**config.mk**
```make
export PLATFORM = asap7
export DESIGN_NAME = mem_bus_arbiter
export DESIGN_NICKNAME = d
export VERILOG_FILES = /design/src/rtl/mem_bus_arbiter_pkg.sv /design/src/rtl/mem_bus_arbiter_arb.sv /design/src/rtl/mem_bus_arbiter.sv
export SDC_FILE = /design/constraint.sdc
export NUM_CORES = 1
export LEC_CHECK = 0
export BUFFER_PORTS_ARGS = -buffer_cell BUFx2_ASAP7_75t_R
export CAP_MARGIN = 20
export CORE_MARGIN = 3
export CORE_UTILIZATION = 39
export CORNER = TC
export DETAILED_ROUTE_END_ITERATION = 8
export GPL_ROUTABILITY_DRIVEN = 0
export HOLD_SLACK_MARGIN = 10.0
export PLACE_DENSITY = 0.8
export REMOVE_ABC_BUFFERS = 1
export SYNTH_ARGS = -nofsm -noshare
export SYNTH_HDL_FRONTEND = slang
export SYNTH_SLANG_ARGS = --single-unit
```
**constraint.sdc**
```tcl
# times in ps, capacitances in fF
create_clock -name clk -period 225 [get_ports clk]
set_input_delay 11.25 -clock clk [delete_from_list [all_inputs] [get_ports clk]]
set_output_delay 11.25 -clock clk [all_outputs]
set_load 5 [all_outputs]
```
**src/rtl/mem_bus_arbiter_pkg.sv**
```systemverilog
// -----------------------------------------------------------------------------
// mem_bus_arbiter_pkg
//
// Shared definitions for the data-side memory bus arbiter:
//   - bus width constants (address, data, byte-lane mask)
//   - region decode: one address bit selects boot-ROM port 2 or data RAM
//   - owner encoding for the two masters
//   - the registered response record carried from grant to response cycle
// -----------------------------------------------------------------------------
package mem_bus_arbiter_pkg;

   localparam int BUS_ADDR_W  = 10;
   localparam int BUS_DATA_W  = 32;
   localparam int BUS_WIDTH_W = 4;

   // Address bit that splits the data map into ROM (low half) and RAM (high half).
   localparam int REGION_BIT  = 9;

   // Lock counter is wide enough for the largest legal LOCK_MAX (15).
   localparam int LOCK_CNT_W  = 4;

   typedef enum logic {
      REGION_ROM = 1'b0,
      REGION_RAM = 1'b1
   } region_e;

   typedef enum logic {
      OWNER_M0 = 1'b0,
      OWNER_M1 = 1'b1
   } owner_e;

   // Everything the response cycle needs to know about the transfer granted
   // in the previous cycle.
   typedef struct packed {
      logic    valid;
      owner_e  owner;
      region_e region;
      logic    write;
      logic    rom_write_err;
   } resp_t;

   // Decode the region select bit of an address.
   function automatic region_e addr_region(input logic region_bit);
      return region_bit ? REGION_RAM : REGION_ROM;
   endfunction

endpackage

```
**src/rtl/mem_bus_arbiter_arb.sv**
```systemverilog
// -----------------------------------------------------------------------------
// rr_lock_arbiter2
//
// Two-requester round-robin arbiter with a bounded lock for requester 1.
// Grant is combinational from the requests and the registered state
// (last_owner, lock_cnt), so a request is granted in the cycle it appears.
//
// Ports:
//   clk, rst   - clock, asynchronous active-high reset
//   req0, req1 - requests from master 0 / master 1
//   lock1      - master 1 asks to keep ownership back-to-back
//   gnt[1:0]   - one-hot grant (bit n = master n), all zero when idle
// -----------------------------------------------------------------------------
module rr_lock_arbiter2
   import mem_bus_arbiter_pkg::*;
#(
   parameter int LOCK_MAX = 4
) (
   input  logic       clk,
   input  logic       rst,
   input  logic       req0,
   input  logic       req1,
   input  logic       lock1,
   output logic [1:0] gnt
);

   localparam logic [LOCK_CNT_W-1:0] LOCK_LIMIT = LOCK_CNT_W'(LOCK_MAX);

   owner_e                last_owner_q, last_owner_d;
   logic [LOCK_CNT_W-1:0] lock_cnt_q,   lock_cnt_d;
   logic                  lock_active;

   // A lock can only extend an ownership m1 already holds, and only until
   // LOCK_MAX grants have been taken from a waiting m0.
   assign lock_active = (last_owner_q == OWNER_M1) && req1 && lock1 &&
                        (lock_cnt_q < LOCK_LIMIT);

   always_comb begin
      gnt = 2'b00;
      if (lock_active) begin
         gnt = 2'b10;
      end else if (req0 && req1) begin
         // Tie: the master that did not own the bus last time wins.
         gnt = (last_owner_q == OWNER_M1) ? 2'b01 : 2'b10;
      end else if (req0) begin
         gnt = 2'b01;
      end else if (req1) begin
         gnt = 2'b10;
      end
   end

   always_comb begin
      last_owner_d = last_owner_q;
      if (gnt[0]) begin
         last_owner_d = OWNER_M0;
      end else if (gnt[1]) begin
         last_owner_d = OWNER_M1;
      end
   end

   // The counter measures how long m0 has been starved by a lock; it is only
   // meaningful while m0 waits and m1 keeps its lock asserted.
   always_comb begin
      lock_cnt_d = lock_cnt_q;
      if (gnt[0] || !lock1 || !req0) begin
         lock_cnt_d = '0;
      end else if (gnt[1]) begin
         lock_cnt_d = lock_cnt_q + LOCK_CNT_W'(1);
      end
   end

   always_ff @(posedge clk or posedge rst) begin
      if (rst) begin
         last_owner_q <= OWNER_M1;
         lock_cnt_q   <= '0;
      end else begin
         last_owner_q <= last_owner_d;
         lock_cnt_q   <= lock_cnt_d;
      end
   end

endmodule

```
**src/rtl/mem_bus_arbiter.sv**
```systemverilog
// -----------------------------------------------------------------------------
// mem_bus_arbiter
//
// Shares the boot-ROM second read port and the data RAM between two masters
// (m0 = CPU data port, m1 = loader / debug port). Address bit 9 selects the
// region (0 = ROM, 1 = RAM). One transfer per cycle; each granted transfer
// gets a single-cycle rvalid pulse one cycle after its grant.
//
// Ports:
//   clk, rst                 - clock, asynchronous active-high reset
//   mN_req/write/addr/wdata/width
//                            - master N request and its fields (held until gnt)
//   mN_gnt                   - combinational grant, transfer accepted this cycle
//   mN_rvalid/rdata/err      - response: pulse, read data, ROM-write error
//   m1_lock                  - m1 asks for back-to-back ownership
//   s_addr/wdata/width/write - shared slave drive to ROM port 2 and RAM
//   rom_rdata, ram_rdata     - memory read data, one cycle after s_addr
// -----------------------------------------------------------------------------
module mem_bus_arbiter
   import mem_bus_arbiter_pkg::*;
#(
   parameter int ADDR_W   = BUS_ADDR_W,
   parameter int DATA_W   = BUS_DATA_W,
   parameter int LOCK_MAX = 4
) (
   input  logic                   clk,
   input  logic                   rst,

   input  logic                   m0_req,
   input  logic                   m0_write,
   input  logic [ADDR_W-1:0]      m0_addr,
   input  logic [DATA_W-1:0]      m0_wdata,
   input  logic [BUS_WIDTH_W-1:0] m0_width,
   output logic                   m0_gnt,
   output logic                   m0_rvalid,
   output logic [DATA_W-1:0]      m0_rdata,
   output logic                   m0_err,

   input  logic                   m1_req,
   input  logic                   m1_write,
   input  logic [ADDR_W-1:0]      m1_addr,
   input  logic [DATA_W-1:0]      m1_wdata,
   input  logic [BUS_WIDTH_W-1:0] m1_width,
   input  logic                   m1_lock,
   output logic                   m1_gnt,
   output logic                   m1_rvalid,
   output logic [DATA_W-1:0]      m1_rdata,
   output logic                   m1_err,

   output logic [ADDR_W-1:0]      s_addr,
   output logic [DATA_W-1:0]      s_wdata,
   output logic [BUS_WIDTH_W-1:0] s_width,
   output logic                   s_write,
   input  logic [DATA_W-1:0]      rom_rdata,
   input  logic [DATA_W-1:0]      ram_rdata
);

   logic [1:0]             gnt;
   logic                   any_gnt;

   logic                   sel_write;
   logic [ADDR_W-1:0]      sel_addr;
   logic [DATA_W-1:0]      sel_wdata;
   logic [BUS_WIDTH_W-1:0] sel_width;
   region_e                sel_region;

   logic [ADDR_W-1:0]      s_addr_q,  s_addr_d;
   logic [DATA_W-1:0]      s_wdata_q, s_wdata_d;
   logic [BUS_WIDTH_W-1:0] s_width_q, s_width_d;

   resp_t                  resp_q, resp_d;
   logic [DATA_W-1:0]      resp_rdata;
   logic [1:0]             rvalid_vec;
   logic [1:0]             err_vec;
   logic [DATA_W-1:0]      rdata_vec [2];

   // ---------------------------------------------------------------- arbiter
   rr_lock_arbiter2 #(
      .LOCK_MAX (LOCK_MAX)
   ) u_arb (
      .clk   (clk),
      .rst   (rst),
      .req0  (m0_req),
      .req1  (m1_req),
      .lock1 (m1_lock),
      .gnt   (gnt)
   );

   assign any_gnt = |gnt;
   assign m0_gnt  = gnt[0];
   assign m1_gnt  = gnt[1];

   // ------------------------------------------------------------ request mux
   always_comb begin
      sel_write = m0_write;
      sel_addr  = m0_addr;
      sel_wdata = m0_wdata;
      sel_width = m0_width;
      if (gnt[1]) begin
         sel_write = m1_write;
         sel_addr  = m1_addr;
         sel_wdata = m1_wdata;
         sel_width = m1_width;
      end
   end

   assign sel_region = addr_region(sel_addr[REGION_BIT]);

   // Slave fields follow the granted master in the grant cycle and otherwise
   // hold the last granted value, so the memory address lines stay quiet.
   always_comb begin
      s_addr_d  = s_addr_q;
      s_wdata_d = s_wdata_q;
      s_width_d = s_width_q;
      if (any_gnt) begin
         s_addr_d  = sel_addr;
         s_wdata_d = sel_wdata;
         s_width_d = sel_width;
      end
   end

   assign s_addr  = s_addr_d;
   assign s_wdata = s_wdata_d;
   assign s_width = s_width_d;

   // ROM has no write path; writes into ROM space are dropped here and
   // reported back as an error instead.
   assign s_write = any_gnt && sel_write && (sel_region == REGION_RAM);

   // ------------------------------------------------------ response pipeline
   always_comb begin
      resp_d               = '0;
      resp_d.valid         = any_gnt;
      resp_d.owner         = gnt[1] ? OWNER_M1 : OWNER_M0;
      resp_d.region        = sel_region;
      resp_d.write         = sel_write;
      resp_d.rom_write_err = any_gnt && sel_write && (sel_region == REGION_ROM);
   end

   // Both memories have one cycle of read latency, so their outputs line up
   // with the registered response record.
   always_comb begin
      resp_rdata = '0;
      if (!resp_q.write) begin
         resp_rdata = (resp_q.region == REGION_RAM) ? ram_rdata : rom_rdata;
      end
   end

   // Route the response to its owner; the other master sees all zeros.
   for (genvar gi = 0; gi < 2; gi++) begin : g_resp
      assign rvalid_vec[gi] = resp_q.valid &&
                              (resp_q.owner == ((gi == 1) ? OWNER_M1 : OWNER_M0));
      assign err_vec[gi]    = rvalid_vec[gi] && resp_q.rom_write_err;
      assign rdata_vec[gi]  = rvalid_vec[gi] ? resp_rdata : '0;
   end

   assign m0_rvalid = rvalid_vec[0];
   assign m0_err    = err_vec[0];
   assign m0_rdata  = rdata_vec[0];
   assign m1_rvalid = rvalid_vec[1];
   assign m1_err    = err_vec[1];
   assign m1_rdata  = rdata_vec[1];

   // -------------------------------------------------------------- registers
   always_ff @(posedge clk or posedge rst) begin
      if (rst) begin
         s_addr_q  <= '0;
         s_wdata_q <= '0;
         s_width_q <= '0;
         resp_q    <= '0;
      end else begin
         s_addr_q  <= s_addr_d;
         s_wdata_q <= s_wdata_d;
         s_width_q <= s_width_d;
         resp_q    <= resp_d;
      end
   end

endmodule

```
== Yosys cells after proc, flatten, opt, wreduce, memory -nomap -nowiden ==
Cells that the tools add are included.

* Muxes and demuxes: 22
* Reduce and logical (&&, ||, !) cells: 18
* Magnitude comparators: 1
* Add/subtract/negate cells: 1
* Bitwise operators: 2

{| class="wikitable"
|+ Operator list
! kind !! number
|-
| 32-bit two-way mux || 6
|-
| 10-bit two-way mux || 2
|-
| 4-bit two-way mux || 4
|-
| 1-bit logical AND || 11
|-
| 2-bit two-way mux || 5
|-
| 1-bit two-way mux || 5
|-
| 4-bit by 1-bit adder with 4-bit output, second input constant || 1
|-
| 4-bit by 3-bit less-than comparator with 1-bit output, second input constant || 1
|-
| 2-bit nonzero test || 2
|-
| 1-bit zero test || 2
|-
| 1-bit logical OR || 2
|-
| 1-bit inverter || 2
|-
| 2-bit OR reduction || 1
|}

* Bits in registers: 56
* Output and inout bits: 117
* Logic and storage cells: 54

== Longest topological paths before layout ==
Gate-level depths: netlist of run 1.

* Depth after elaboration: 8
* Depth in mapped cells: 6

== Hierarchy ==
Synthesis of run 1 repeated with hierarchy kept, for this count alone.

* Cell total of the unflattened synthesis: 443
* Area, all modules: 56.672 sq um

{| class="wikitable"
|+ Modules (own cells, without submodules)
! module !! sequential area each (sq um) !! cells an instance !! area an instance (sq um) !! times used
|-
| mem_bus_arbiter || 19.333 || 419 || 52.984 || 1
|-
| rr_lock_arbiter2 || 1.895 || 24 || 3.689 || 1
|}

== Least setup slack after synthesis of run 1 ==
OpenSTA, ideal clock, no wires.

* Path type: flip-flop to flip-flop
* From: reg u_arb.lock_cnt_q[2]
* To: reg s_wdata_q[10]
* Required time: 197.7 ps
* Clock period less this slack: 258.8 ps
* Slack: -33.8 ps
* Cell stages (with the launch flop): 6
* Arrival time: 231.5 ps
* Setup time: 27.3 ps
* Cells stage by stage: DFFASRHQNx1 -> NAND3x1 -> AO31x2 -> AND2x4 -> BUFx2 -> AO221x1

* Word-level cells in the longest chain between the ends: 5
* Elaborated cells on any way between the ends: 6
* Classes of those cells: 1 x order compare; 3 x mux; 2 x reduce/logical

{| class="wikitable"
|+ RTL lines
! what !! RTL line !! RTL
|-
| start, declared || mem_bus_arbiter_arb.sv:30 || <nowiki>logic [LOCK_CNT_W-1:0] lock_cnt_q, lock_cnt_d;</nowiki>
|-
| start signal, assigned || mem_bus_arbiter_arb.sv:78 || <nowiki>lock_cnt_q <= lock_cnt_d;</nowiki>
|-
| 4-bit by 3-bit less-than comparator with 1-bit output * || mem_bus_arbiter_arb.sv:36 || <nowiki>(lock_cnt_q < LOCK_LIMIT);</nowiki>
|-
| 1-bit logical AND * || mem_bus_arbiter_arb.sv:35 || <nowiki>assign lock_active = (last_owner_q == OWNER_M1) && req1 && lock1 &&</nowiki>
|-
| 2-bit two-way mux * || mem_bus_arbiter_arb.sv:40 || <nowiki>if (lock_active) begin</nowiki>
|-
| 32-bit two-way mux / 2-bit OR reduction (equally long branches) || mem_bus_arbiter.sv:99, mem_bus_arbiter.sv:89 ||
|-
| 32-bit two-way mux * || mem_bus_arbiter.sv:115 || <nowiki>if (any_gnt) begin</nowiki>
|-
| net s_wdata[10] || mem_bus_arbiter.sv:51 || <nowiki>output logic [DATA_W-1:0] s_wdata,</nowiki>
|-
| end signal, assigned || mem_bus_arbiter.sv:173 || <nowiki>s_wdata_q <= s_wdata_d;</nowiki>
|-
| end, declared || mem_bus_arbiter.sv:68 || <nowiki>logic [DATA_W-1:0] s_wdata_q, s_wdata_d;</nowiki>
|}

The timed path passes the listed nets; every way through them passes the cells marked *.
A chain may end at the register's enable or synchronous reset.

== Final worst setup path of run 1 ==
* From: reg u_arb.lock_cnt_q[2]
* To: out s_wdata[7]

* Word-level cells in the longest chain between the ends: 5
* Elaborated cells on any way between the ends: 6
* Classes of those cells: 1 x order compare; 3 x mux; 2 x reduce/logical

{| class="wikitable"
|+ RTL lines
! what !! RTL line
|-
| 4-bit by 3-bit less-than comparator with 1-bit output * || mem_bus_arbiter_arb.sv:36
|-
| 1-bit logical AND * || mem_bus_arbiter_arb.sv:35
|-
| 2-bit two-way mux * || mem_bus_arbiter_arb.sv:40
|-
| 32-bit two-way mux / 2-bit OR reduction (equally long branches) || mem_bus_arbiter.sv:99, mem_bus_arbiter.sv:89
|-
| 32-bit two-way mux * || mem_bus_arbiter.sv:115
|-
| end, declared || mem_bus_arbiter.sv:51
|}

Mark *: on every way between the ends. The rest lies on a longest branch, timed or not.

==> results_dict.tcl, run 1 <==
set metrics [dict create \
    yosysSeqAreaShare_pct 42.6 \
    period_share_pct 145 \
    clk_latency_ps 59 \
    cp_data_required_time_ps 214 \
    synth_area_leaders "DFFASRHQNx1, AND2x2, AO221x2" \
    synthDistinctLibCells 23 \
    place_hpwl_um 1900 \
    die_h_um 17.3 \
    grt_pass1_wl_um 3890 \
    ys_warn_count 1 \
    postSynthCellCount 347 \
    startpoint "u_arb.lock_cnt_q[2]" \
    final-seq-area_um2 21.2 \
    worstSetupPathType "reg2out" \
    rr_worst_depth 5 \
    die_area_um2 300 \
    synth_ff_type "DFFASRHQNx1" \
    reg2reg_slack_ps -34 \
    synth.most_common_cell "AND2x2" \
    placed_area_um2 74.7 \
    wl_m2_um 869 \
    fillCellCount 358 \
    clock.fmax_mhz 3070 \
    routedWlPerCell_um 3.14 \
    fin_area_um2 103 \
    synth_top_area_share_pct 42.6 \
    dr_wl_m3_um 1210 \
    slowest_delay_ps 69 \
    dr_wl_m4_um 853 \
    clock_skew_ps 2.74 \
    portBuffers 279 \
    power_leakage_nw 99.8 \
    highest_layer "M7" \
    io_pins 280 \
    max_cap_violations 0 \
    netlist_top_cells_count "AND2x2, DFFASRHQNx1, NOR2x1" \
    via_per_inst 6.90 \
    synthArstFlopShare_pct 100 \
    syn_avg_cell_area_um2 0.144 \
    drt_iter0_drc 212 \
    period_minus_slack_ps 325 \
    drive_gt1_share_pct 74.5 \
    clockBufferDepth 2 \
    status "finished with violations" \
    p_clk_share_pct 16.2 \
    violations "negative setup slack" \
    timing.final.ws_setup_ps -100 \
    intPower_mw 0.620 \
    cts_made_buffers 5 \
    hold_class "in2reg" \
    area_growth_pct 107 \
    slew_headroom_pct 64.9 \
    p_sw_share_pct 37.9 \
    final-setup-viol-count 163 \
    clkTransAtPathRegs_ps 30 \
    cp_max_fo 47 \
    critPathSlowestCell "DFFASRHQNx1" \
    antenna-diode-count 0 \
    end_kind "output pin" \
    vdd_drop_max_mv 6.13 \
    startpoint_type "flip-flop" \
    vias 6849 \
    place_ws_ps -34.3 \
    first_global_vias 5764 \
    pwr_density_cell_nw_per_um2 9690 \
    grt.overflow.total 0 \
    post-route-drc-count 0 \
    final_util_pct 85.0 \
    p_comb_share_pct 56.0 \
    grt_max_degree 48 \
    cts.sink_count 56 \
    r2r_end "s_addr_q[2]" \
    synth_seq_cells 56 \
    p_seq_share_pct 27.8 \
    cts_tree "done" \
    worst_pin_slew_ps 112 \
    endpoint "s_wdata[7]" \
    slew_violations 0 \
    grt_usage_pct 10.6 \
    layoutNonFillerInstCount 992 \
    cts-htree-levels 2 \
    rsz0062_at_grt "yes" \
    timing.rr.start "u_arb.lock_cnt_q[2]" \
    layout.nets 1074 \
    clockRootBuffer "BUFx4" \
    rows 40 \
    dp_cells 753 \
    initial_utilization_pct 41.1 \
    syn-cell-area_um2 49.9 \
    hold_viol 0 \
    critical_path_arrival_ps 314 \
    synth_top_area_cell "DFFASRHQNx1" \
    core-area_um2 121 \
    multi_input_area_um2 27.6 \
    drt_first_pass_iters 4 \
    crit_chain "NAND3x1 -> AO31x2 -> AND2x6 -> AO221x1 -> BUFx3" \
    fp.dieW_um 17.3 \
    p_switching_mw 0.379 \
    drt_wl_total_um 3110 \
    ant_nets 0 \
]
[registers in the layout, summed over array words and instances, names as in the netlist]
| signal | flops |
|---|---|
| s_wdata_q | 32 |
| s_addr_q | 10 |
| resp_q | 5 |
| s_width_q | 4 |
| u_arb.lock_cnt_q | 4 |
| u_arb.last_owner_q | 1 |
[cells in the final DEF, fill, tap and decap left out]
cell type,instances
AND2x2,69
AND2x4,34
AND2x6,1
AND3x1,7
AND3x2,1
AND4x1,1
AO21x1,35
AO221x1,17
AO221x2,28
AO31x2,1
AOI21x1,1
BUFx10,1
BUFx12f,6
BUFx2,375
BUFx3,43
BUFx4,5
BUFx4f,2
BUFx6f,104
DFFASRHQNx1,56
INVx1,7
INVx2,2
INVx3,1
INVx4,1
INVx5,1
NAND3x1,1
NOR2x1,48
OA21x2,2
OAI21x1,1
OR3x1,3
TIEHIx1,56
XOR2x2,2
[area by class of cell]
cell class	instances	area share (%)
Clock buffer	7	0.764
Clock inverter	1	0.0707
Inverter	11	0.594
Multi-Input combinational cell	252	26.8
Sequential cell	56	20.6
Tap cell	80	2.26
Tie cell	56	2.38
Timing Repair Buffer	529	46.5
[layer usage]
metal | GRT usage [%] | vias to the layer above
M4 | 10.9 | 135
M2 | 20.9 | 3434
M6 | 0 | 4
M3 | 17.2 | 1011
M5 | 3.95 | 2
M7 | 0.171 | -
M1 | - | 2263
[through the flow]
step / hold slack [ps] / TNS (ps) / power, mW
6_report: 11.0 / -8259 / 0.999
5_1_grt: 9.45 / -9152 / 1.02
4_1_cts: -21.2 / -7790 / 0.928
3_5_place_dp: 39.8 / -2167 / 0.652
3_3_place_gp: 39.7 / -1666 / 0.648
2_1_floorplan: 19.1 / -16121 / 0.511
[worst min-delay path by stage]
stage | startpoint | to | slack, ps | cells after the start
2_1_floorplan | m0_write | resp_q[1] | 19 | 1
3_3_place_gp | m0_write | resp_q[1] | 40 | 2
3_5_place_dp | m0_write | resp_q[1] | 40 | 2
4_1_cts | m1_wdata[7] | s_wdata_q[7] | -21 | 2
5_1_grt | m0_wdata[1] | s_wdata_q[1] | 9 | 4
6_report | m0_wdata[1] | s_wdata_q[1] | 11 | 4
[power groups by stage]
stage | Combinational, mW | Clock (mW) | Sequential, mW
5_1_grt | 0.573 | 0.165 | 0.278
2_1_floorplan | 0.227 | 0 | 0.284
3_3_place_gp | 0.367 | 0 | 0.281
6_report | 0.559 | 0.161 | 0.278
4_1_cts | 0.497 | 0.156 | 0.275
3_5_place_dp | 0.370 | 0 | 0.282
[kinds of logic after synthesis]
kind of cell	synth area share (%)
buffers and inverters	6.02
flip-flops	42.6
AND/OR/NAND/NOR	29.2
XOR/XNOR	0.643
other	0.0877
AO/OA/AOI/OAI	21.5
[worst max-delay path, delay by kind of cell (launching register included)]
family	cells	cell delay [ps]
AO/OA/AOI/OAI	2	76
flip-flops	1	69
AND/OR/NAND/NOR	2	66
buffers and inverters	1	29
[repair_timing]
item / CTS / global route
cloned: 7 / 0
gates resized for setup: 315 / 57
hold buffers: 155 / 56
setup endpoints to repair: 160 / 163
pin swaps: 41 / 32
hold endpoints to repair: 77 / 33
setup buffers: 5 / 10
Note: power is estimated with default switching activity, not from simulation.
==> run 2: changes to the inputs <==
--- a/config.mk
+++ b/config.mk
@@ -13,7 +13,7 @@
 export DETAILED_ROUTE_END_ITERATION = 8
 export GPL_ROUTABILITY_DRIVEN = 0
 export HOLD_SLACK_MARGIN = 10.0
-export PLACE_DENSITY = 0.8
+export PLACE_DENSITY_LB_ADDON = 0.05
 export REMOVE_ABC_BUFFERS = 1
 export SYNTH_ARGS = -nofsm -noshare
 export SYNTH_HDL_FRONTEND = slang
==> results_dict.tcl, run 2 (synthesis gave the netlist of run 1 again) <==
set metrics [dict create \
    status "finished with violations" \
    violations "negative setup slack" \
    regMostFlops "s_wdata_q" \
    cts.sink_count 56 \
    cp_max_fo 4 \
    vias 6450 \
    multi_input_area_um2 27.9 \
    cp_data_required_time_ps 214 \
    end_kind "output pin" \
    grt_usage_pct 10.1 \
    clkTransAtPathRegs_ps 31 \
    final-setup-viol-count 146 \
    clock_skew_ps 3.63 \
    slew_violations 0 \
    drt_first_pass_iters 7 \
    clockRootBuffer "BUFx4" \
    die_h_um 17.3 \
    worstHoldStart "m0_wdata[8]" \
    cts-htree-levels 2 \
    max_cap_violations 0 \
    drt_iter0_drc 205 \
    largest_reg_flops 32 \
    timing.final.ws_setup_ps -93.4 \
    hold_class "in2reg" \
    initial_utilization_pct 41.1 \
    portBuffers 279 \
    r2r_end "s_wdata_q[22]" \
    finalSetupTns_ps -8192 \
    holdWs_ps 9.70 \
    crit_chain "NAND3x1 -> AO31x2 -> INVx3 -> BUFx6f -> AND2x2 -> OR3x1 -> BUFx3" \
    p_comb_share_pct 56.2 \
    grt.overflow.total 0 \
    dp_cells 757 \
    die_area_um2 300 \
    rows 40 \
    slew_headroom_pct 71.8 \
    reg_top3 "s_wdata_q x32, s_addr_q x10, resp_q x5" \
    vdd_drop_max_mv 7.60 \
    reg2reg_slack_ps -21 \
    rsz0062_at_grt "yes" \
    grt_max_degree 31 \
    pwr_density_cell_nw_per_um2 9500 \
    clockBufferDepth 2 \
    hold_viol 0 \
    p_sw_share_pct 37.2 \
    intPower_mw 0.623 \
    period_share_pct 142 \
    drive_gt1_share_pct 74.6 \
    startpoint_type "flip-flop" \
    layoutNonFillerInstCount 1003 \
    via_per_inst 6.43 \
    hold_end "s_wdata_q[8]" \
    fp.dieW_um 17.3 \
    clock.fmax_mhz 3140 \
    placed_area_um2 74.9 \
    slowest_delay_ps 69 \
    fillCellCount 460 \
    grt_pass1_wl_um 3680 \
    core-area_um2 121 \
    p_switching_mw 0.368 \
    first_global_vias 5838 \
    period_minus_slack_ps 318 \
    power_leakage_nw 101 \
    timing.rr.start "u_arb.lock_cnt_q[2]" \
    layout_commonest_cell "BUFx2" \
    ant_nets 0 \
    place_hpwl_um 1870 \
    post-route-drc-count 0 \
    critical_path_arrival_ps 307 \
    fin_area_um2 104 \
    cts_made_buffers 5 \
    drt_wl_total_um 2890 \
    final_cell_mix "BUFx2, BUFx6f, AND2x2, DFFASRHQNx1, TIEHIx1" \
    clk_latency_ps 60 \
    critPathSlowestCell "DFFASRHQNx1" \
    routedWlPerCell_um 2.88 \
    layout.nets 1086 \
    whs_path_depth 4 \
    p_seq_share_pct 27.8 \
    area_growth_pct 109 \
    antenna-diode-count 0 \
    cts_tree "done" \
    rr_worst_depth 5 \
    worstSetupPathType "reg2out" \
    final-seq-area_um2 21.2 \
    p_clk_share_pct 15.9 \
    io_pins 280 \
    worst_pin_slew_ps 90.2 \
]
run 2: cell types whose count changed in the layout (fill, tap and decap cells not counted), moves of 3 or more:
cell	previous run	this run
BUFx6f	104	100
BUFx2	375	382
BUFx12f	6	9
BUFx3	43	40
BUFx4f	2	7
AND2x2	69	75
AND2x4	34	31
run 2: per-stage QoR:
stage	power, mW	setup slack (ps)	util (%)
after detailed placement	0.653	-37.2	61.7
after CTS	0.949	-90.4	81.5
after floorplan	0.511	-124	-
after global placement	0.650	-31.7	61.7
final	0.991	-93.4	86.0
after global routing	1.02	-103	86.0
run 2: worst max-delay path by stage:
stage,start,endpoint,slack [ps],cells past startpoint
final,u_arb.lock_cnt_q[2],s_addr[9],-93,7
after global routing,u_arb.lock_cnt_q[2],s_wdata[1],-103,6
after CTS,u_arb.lock_cnt_q[2],s_addr[9],-90,7
after detailed placement,u_arb.lock_cnt_q[2],s_wdata[22],-37,5
after global placement,u_arb.lock_cnt_q[2],s_wdata[14],-32,5
after floorplan,m1_req,s_addr_q[9],-124,4
run 2: layout make-up:
cell class	count	share of cell area [%]
clock buffer	7	0.755
inverter	11	0.587
multi-input combinational	256	26.7
sequential	56	20.3
tap	80	2.24
tie	56	2.35
timing repair buffer	537	47.0
run 2: timing repair:
action                                  4_1_cts  5_1_grt
endpoints found under the setup margin      161      161
resized for setup                           357       15
endpoints found under the hold margin       111       35
gates cloned                                 10        2
setup buffers                                 6        5
pin swaps                                    35       28
hold buffers                                157       59
run 2: routing by layer:
layer / wire length, µm / vias up / global-route usage, %
M7: 0 / - / 0
M2: 689 / 3176 / 16.3
M6: 0 / 0 / 0
M4: 499 / 246 / 6.93
M1: - / 2290 / -
M5: 392 / 8 / 7.91
M3: 1310 / 730 / 19.0
run 2: power by group through the flow:
stage                     registers [mW]  logic, mW  clock network [mW]
final                              0.276      0.557               0.158
after global routing               0.277      0.574               0.164
after CTS                          0.275      0.521               0.154
after detailed placement           0.282      0.371                   0
after global placement             0.282      0.368                   0
after floorplan                    0.284      0.227                   0
run 2: worst max-delay path, delay by kind of cell, from the launching register on:
kind	cells	cell delay, ps
buffers and inverters	3	66
AO/OA/AOI/OAI	1	34
flip-flops	1	69
AND/OR/NAND/NOR	3	76
==> run 3: changes to the inputs <==
--- a/config.mk
+++ b/config.mk
@@ -14,7 +14,9 @@
 export GPL_ROUTABILITY_DRIVEN = 0
 export HOLD_SLACK_MARGIN = 10.0
 export PLACE_DENSITY_LB_ADDON = 0.05
+export RECOVER_POWER = 50
 export REMOVE_ABC_BUFFERS = 1
 export SYNTH_ARGS = -nofsm -noshare
 export SYNTH_HDL_FRONTEND = slang
 export SYNTH_SLANG_ARGS = --single-unit
+export TNS_END_PERCENT = 10
==> constraint.sdc (replaced) <==
# times in ps, capacitances in fF
create_clock -name clk -period 260 [get_ports clk]
set_input_delay 13 -clock clk [delete_from_list [all_inputs] [get_ports clk]]
set_output_delay 13 -clock clk [all_outputs]
set_load 5 [all_outputs]
==> results_dict.tcl, run 3 (synthesis gave the netlist of run 1 again) <==
set metrics [dict create \
    regMostFlops "s_wdata_q" \
    routedWlPerCell_um 2.71 \
    p_switching_mw 0.304 \
    global_route.usage.m2_pct 15.2 \
    io_pins 280 \
    cp_data_required_time_ps 247 \
    p_sw_share_pct 36.2 \
    clock.fmax_mhz 3190 \
    vdd_drop_max_mv 7.43 \
    worst_pin_slew_ps 270 \
    max_cap_violations 0 \
    layout_commonest_cell "BUFx2" \
    fp.dieW_um 17.3 \
    clockRootBuffer "BUFx4" \
    period_share_pct 121 \
    drt_wl_total_um 2610 \
    final-setup-viol-count 113 \
    die_h_um 17.3 \
    worstSetupPathType "reg2out" \
    intPower_mw 0.535 \
    hold_viol 0 \
    place_hpwl_um 1830 \
    holdWs_ps 11.0 \
    p_clk_share_pct 19.3 \
    portBuffers 279 \
    core-area_um2 121 \
    clock_skew_ps 4.32 \
    final_cell_mix "BUFx2, AND2x2, BUFx6f, DFFASRHQNx1, TIEHIx1" \
    startpoint_type "flip-flop" \
    ant_nets 0 \
    vias 6121 \
    period_minus_slack_ps 314 \
    clkTransAtPathRegs_ps 32 \
    cts-htree-levels 2 \
    violations "negative setup slack" \
    end_kind "output pin" \
    slew_violations 0 \
    timing.final.ws_setup_ps -53.8 \
    largest_reg_flops 32 \
    m3_usage_pct 17.8 \
    p_comb_share_pct 52.3 \
    reg_top3 "s_wdata_q x32, s_addr_q x10, resp_q x5" \
    dp_cells 751 \
    use_m4_pct 6.63 \
    antenna-diode-count 0 \
    clockBufferDepth 2 \
    drive_gt1_share_pct 73.3 \
    clk_latency_ps 61 \
    area_growth_pct 93.7 \
    grt.busiest_layer "M3" \
    grt.overflow.total 0 \
    via_per_inst 6.37 \
    pwr_density_cell_nw_per_um2 8690 \
    rsz0062_at_grt "yes" \
    rows 40 \
    finalSetupTns_ps -3547 \
    slew_headroom_pct 15.6 \
    critical_path_arrival_ps 301 \
    grt_usage_pct 9.30 \
    p_seq_share_pct 28.5 \
    power_leakage_nw 89.2 \
    hold_class "in2reg" \
    cts_made_buffers 5 \
    cts_tree "done" \
    layout.nets 1043 \
    drt_iter0_drc 187 \
    die_area_um2 300 \
    grt_pass1_wl_um 3410 \
    cp_max_fo 28 \
    initial_utilization_pct 41.1 \
    grt_max_degree 33 \
    status "finished with violations" \
    post-route-drc-count 0 \
    layoutNonFillerInstCount 961 \
    drt_first_pass_iters 4 \
    first_global_vias 5482 \
    fillCellCount 509 \
    cts.sink_count 56 \
]
==> run 3: worst max-delay path: stages (launching register included) <==
cell and delay (ps):
DFFASRHQNx1 70, NAND3x1 24, AO31x2 35, INVx4 17, BUFx12f 25, AO221x2 42
BUFx6f 22
==> run 3: layout make-up <==
type | count | area, µm² | share of cell area, %
multi-input cells | 253 | 25.8 | 26.7
tie cells | 56 | 2.45 | 2.54
clock buffers | 8 | 1.09 | 1.13
inverters | 11 | 0.554 | 0.574
well taps | 80 | 2.33 | 2.42
repair buffers | 497 | 43.1 | 44.6
flip-flops and latches | 56 | 21.2 | 22.0
==> run 3: final timing paths <==
path                                        to  cells after the start  slack (ps)                start
setup / recovery                     s_addr[3]                      6         -54  u_arb.lock_cnt_q[2]
hold / removal                    s_width_q[3]                      4          11          m1_width[3]
setup reg to reg                  s_wdata_q[7]                      6           5  u_arb.lock_cnt_q[2]
hold reg to reg            u_arb.lock_cnt_q[2]                      2          76  u_arb.lock_cnt_q[1]
max in group asynchronous        s_wdata_q[27]                      5          46                  rst
min in group asynchronous        s_wdata_q[16]                      4          53                  rst
==> run 3: what timing repair did <==
item / in CTS / in global routing
pin swaps: 13 / 20
hold buffers: 154 / 45
setup endpoints to repair: 113 / 113
setup buffers: 0 / 2
hold endpoints to repair: 83 / 46
gates resized for setup: 260 / 17
cloned: 1 / 0
==> run 3: per-layer routing <==
metal / part of all wire (%) / up-vias / wire length [µm]
M4: 16 / 213 / 427
M3: 47 / 602 / 1210
M7: 0 / - / 0
M1: - / 2202 / -
M6: 0 / 0 / 0
M5: 12 / 2 / 310
M2: 25 / 3102 / 652
==> run 3: power by group through the flow <==
stage          combinational [mW]  sequential, mW  clock (mW)
2_1_floorplan               0.197           0.246           0
3_3_place_gp                0.315           0.244           0
3_5_place_dp                0.317           0.244           0
4_1_cts                     0.418           0.238       0.161
5_1_grt                     0.454           0.240       0.168
6_report                    0.439           0.239       0.162
==> run 3: through the flow <==
stage | cell area [µm²] | utilization [%] | total power, mW | setup slack, ps
after detailed placement | 74.3 | 61.2 | 0.561 | -5.48
after global routing | 96.6 | 79.6 | 0.862 | -64.7
after CTS | 92.8 | 76.5 | 0.817 | -56.3
after floorplan | 49.8 | - | 0.442 | -90.4
after global placement | 74.3 | 61.2 | 0.559 | 1.57
final | 96.6 | 79.6 | 0.839 | -53.8
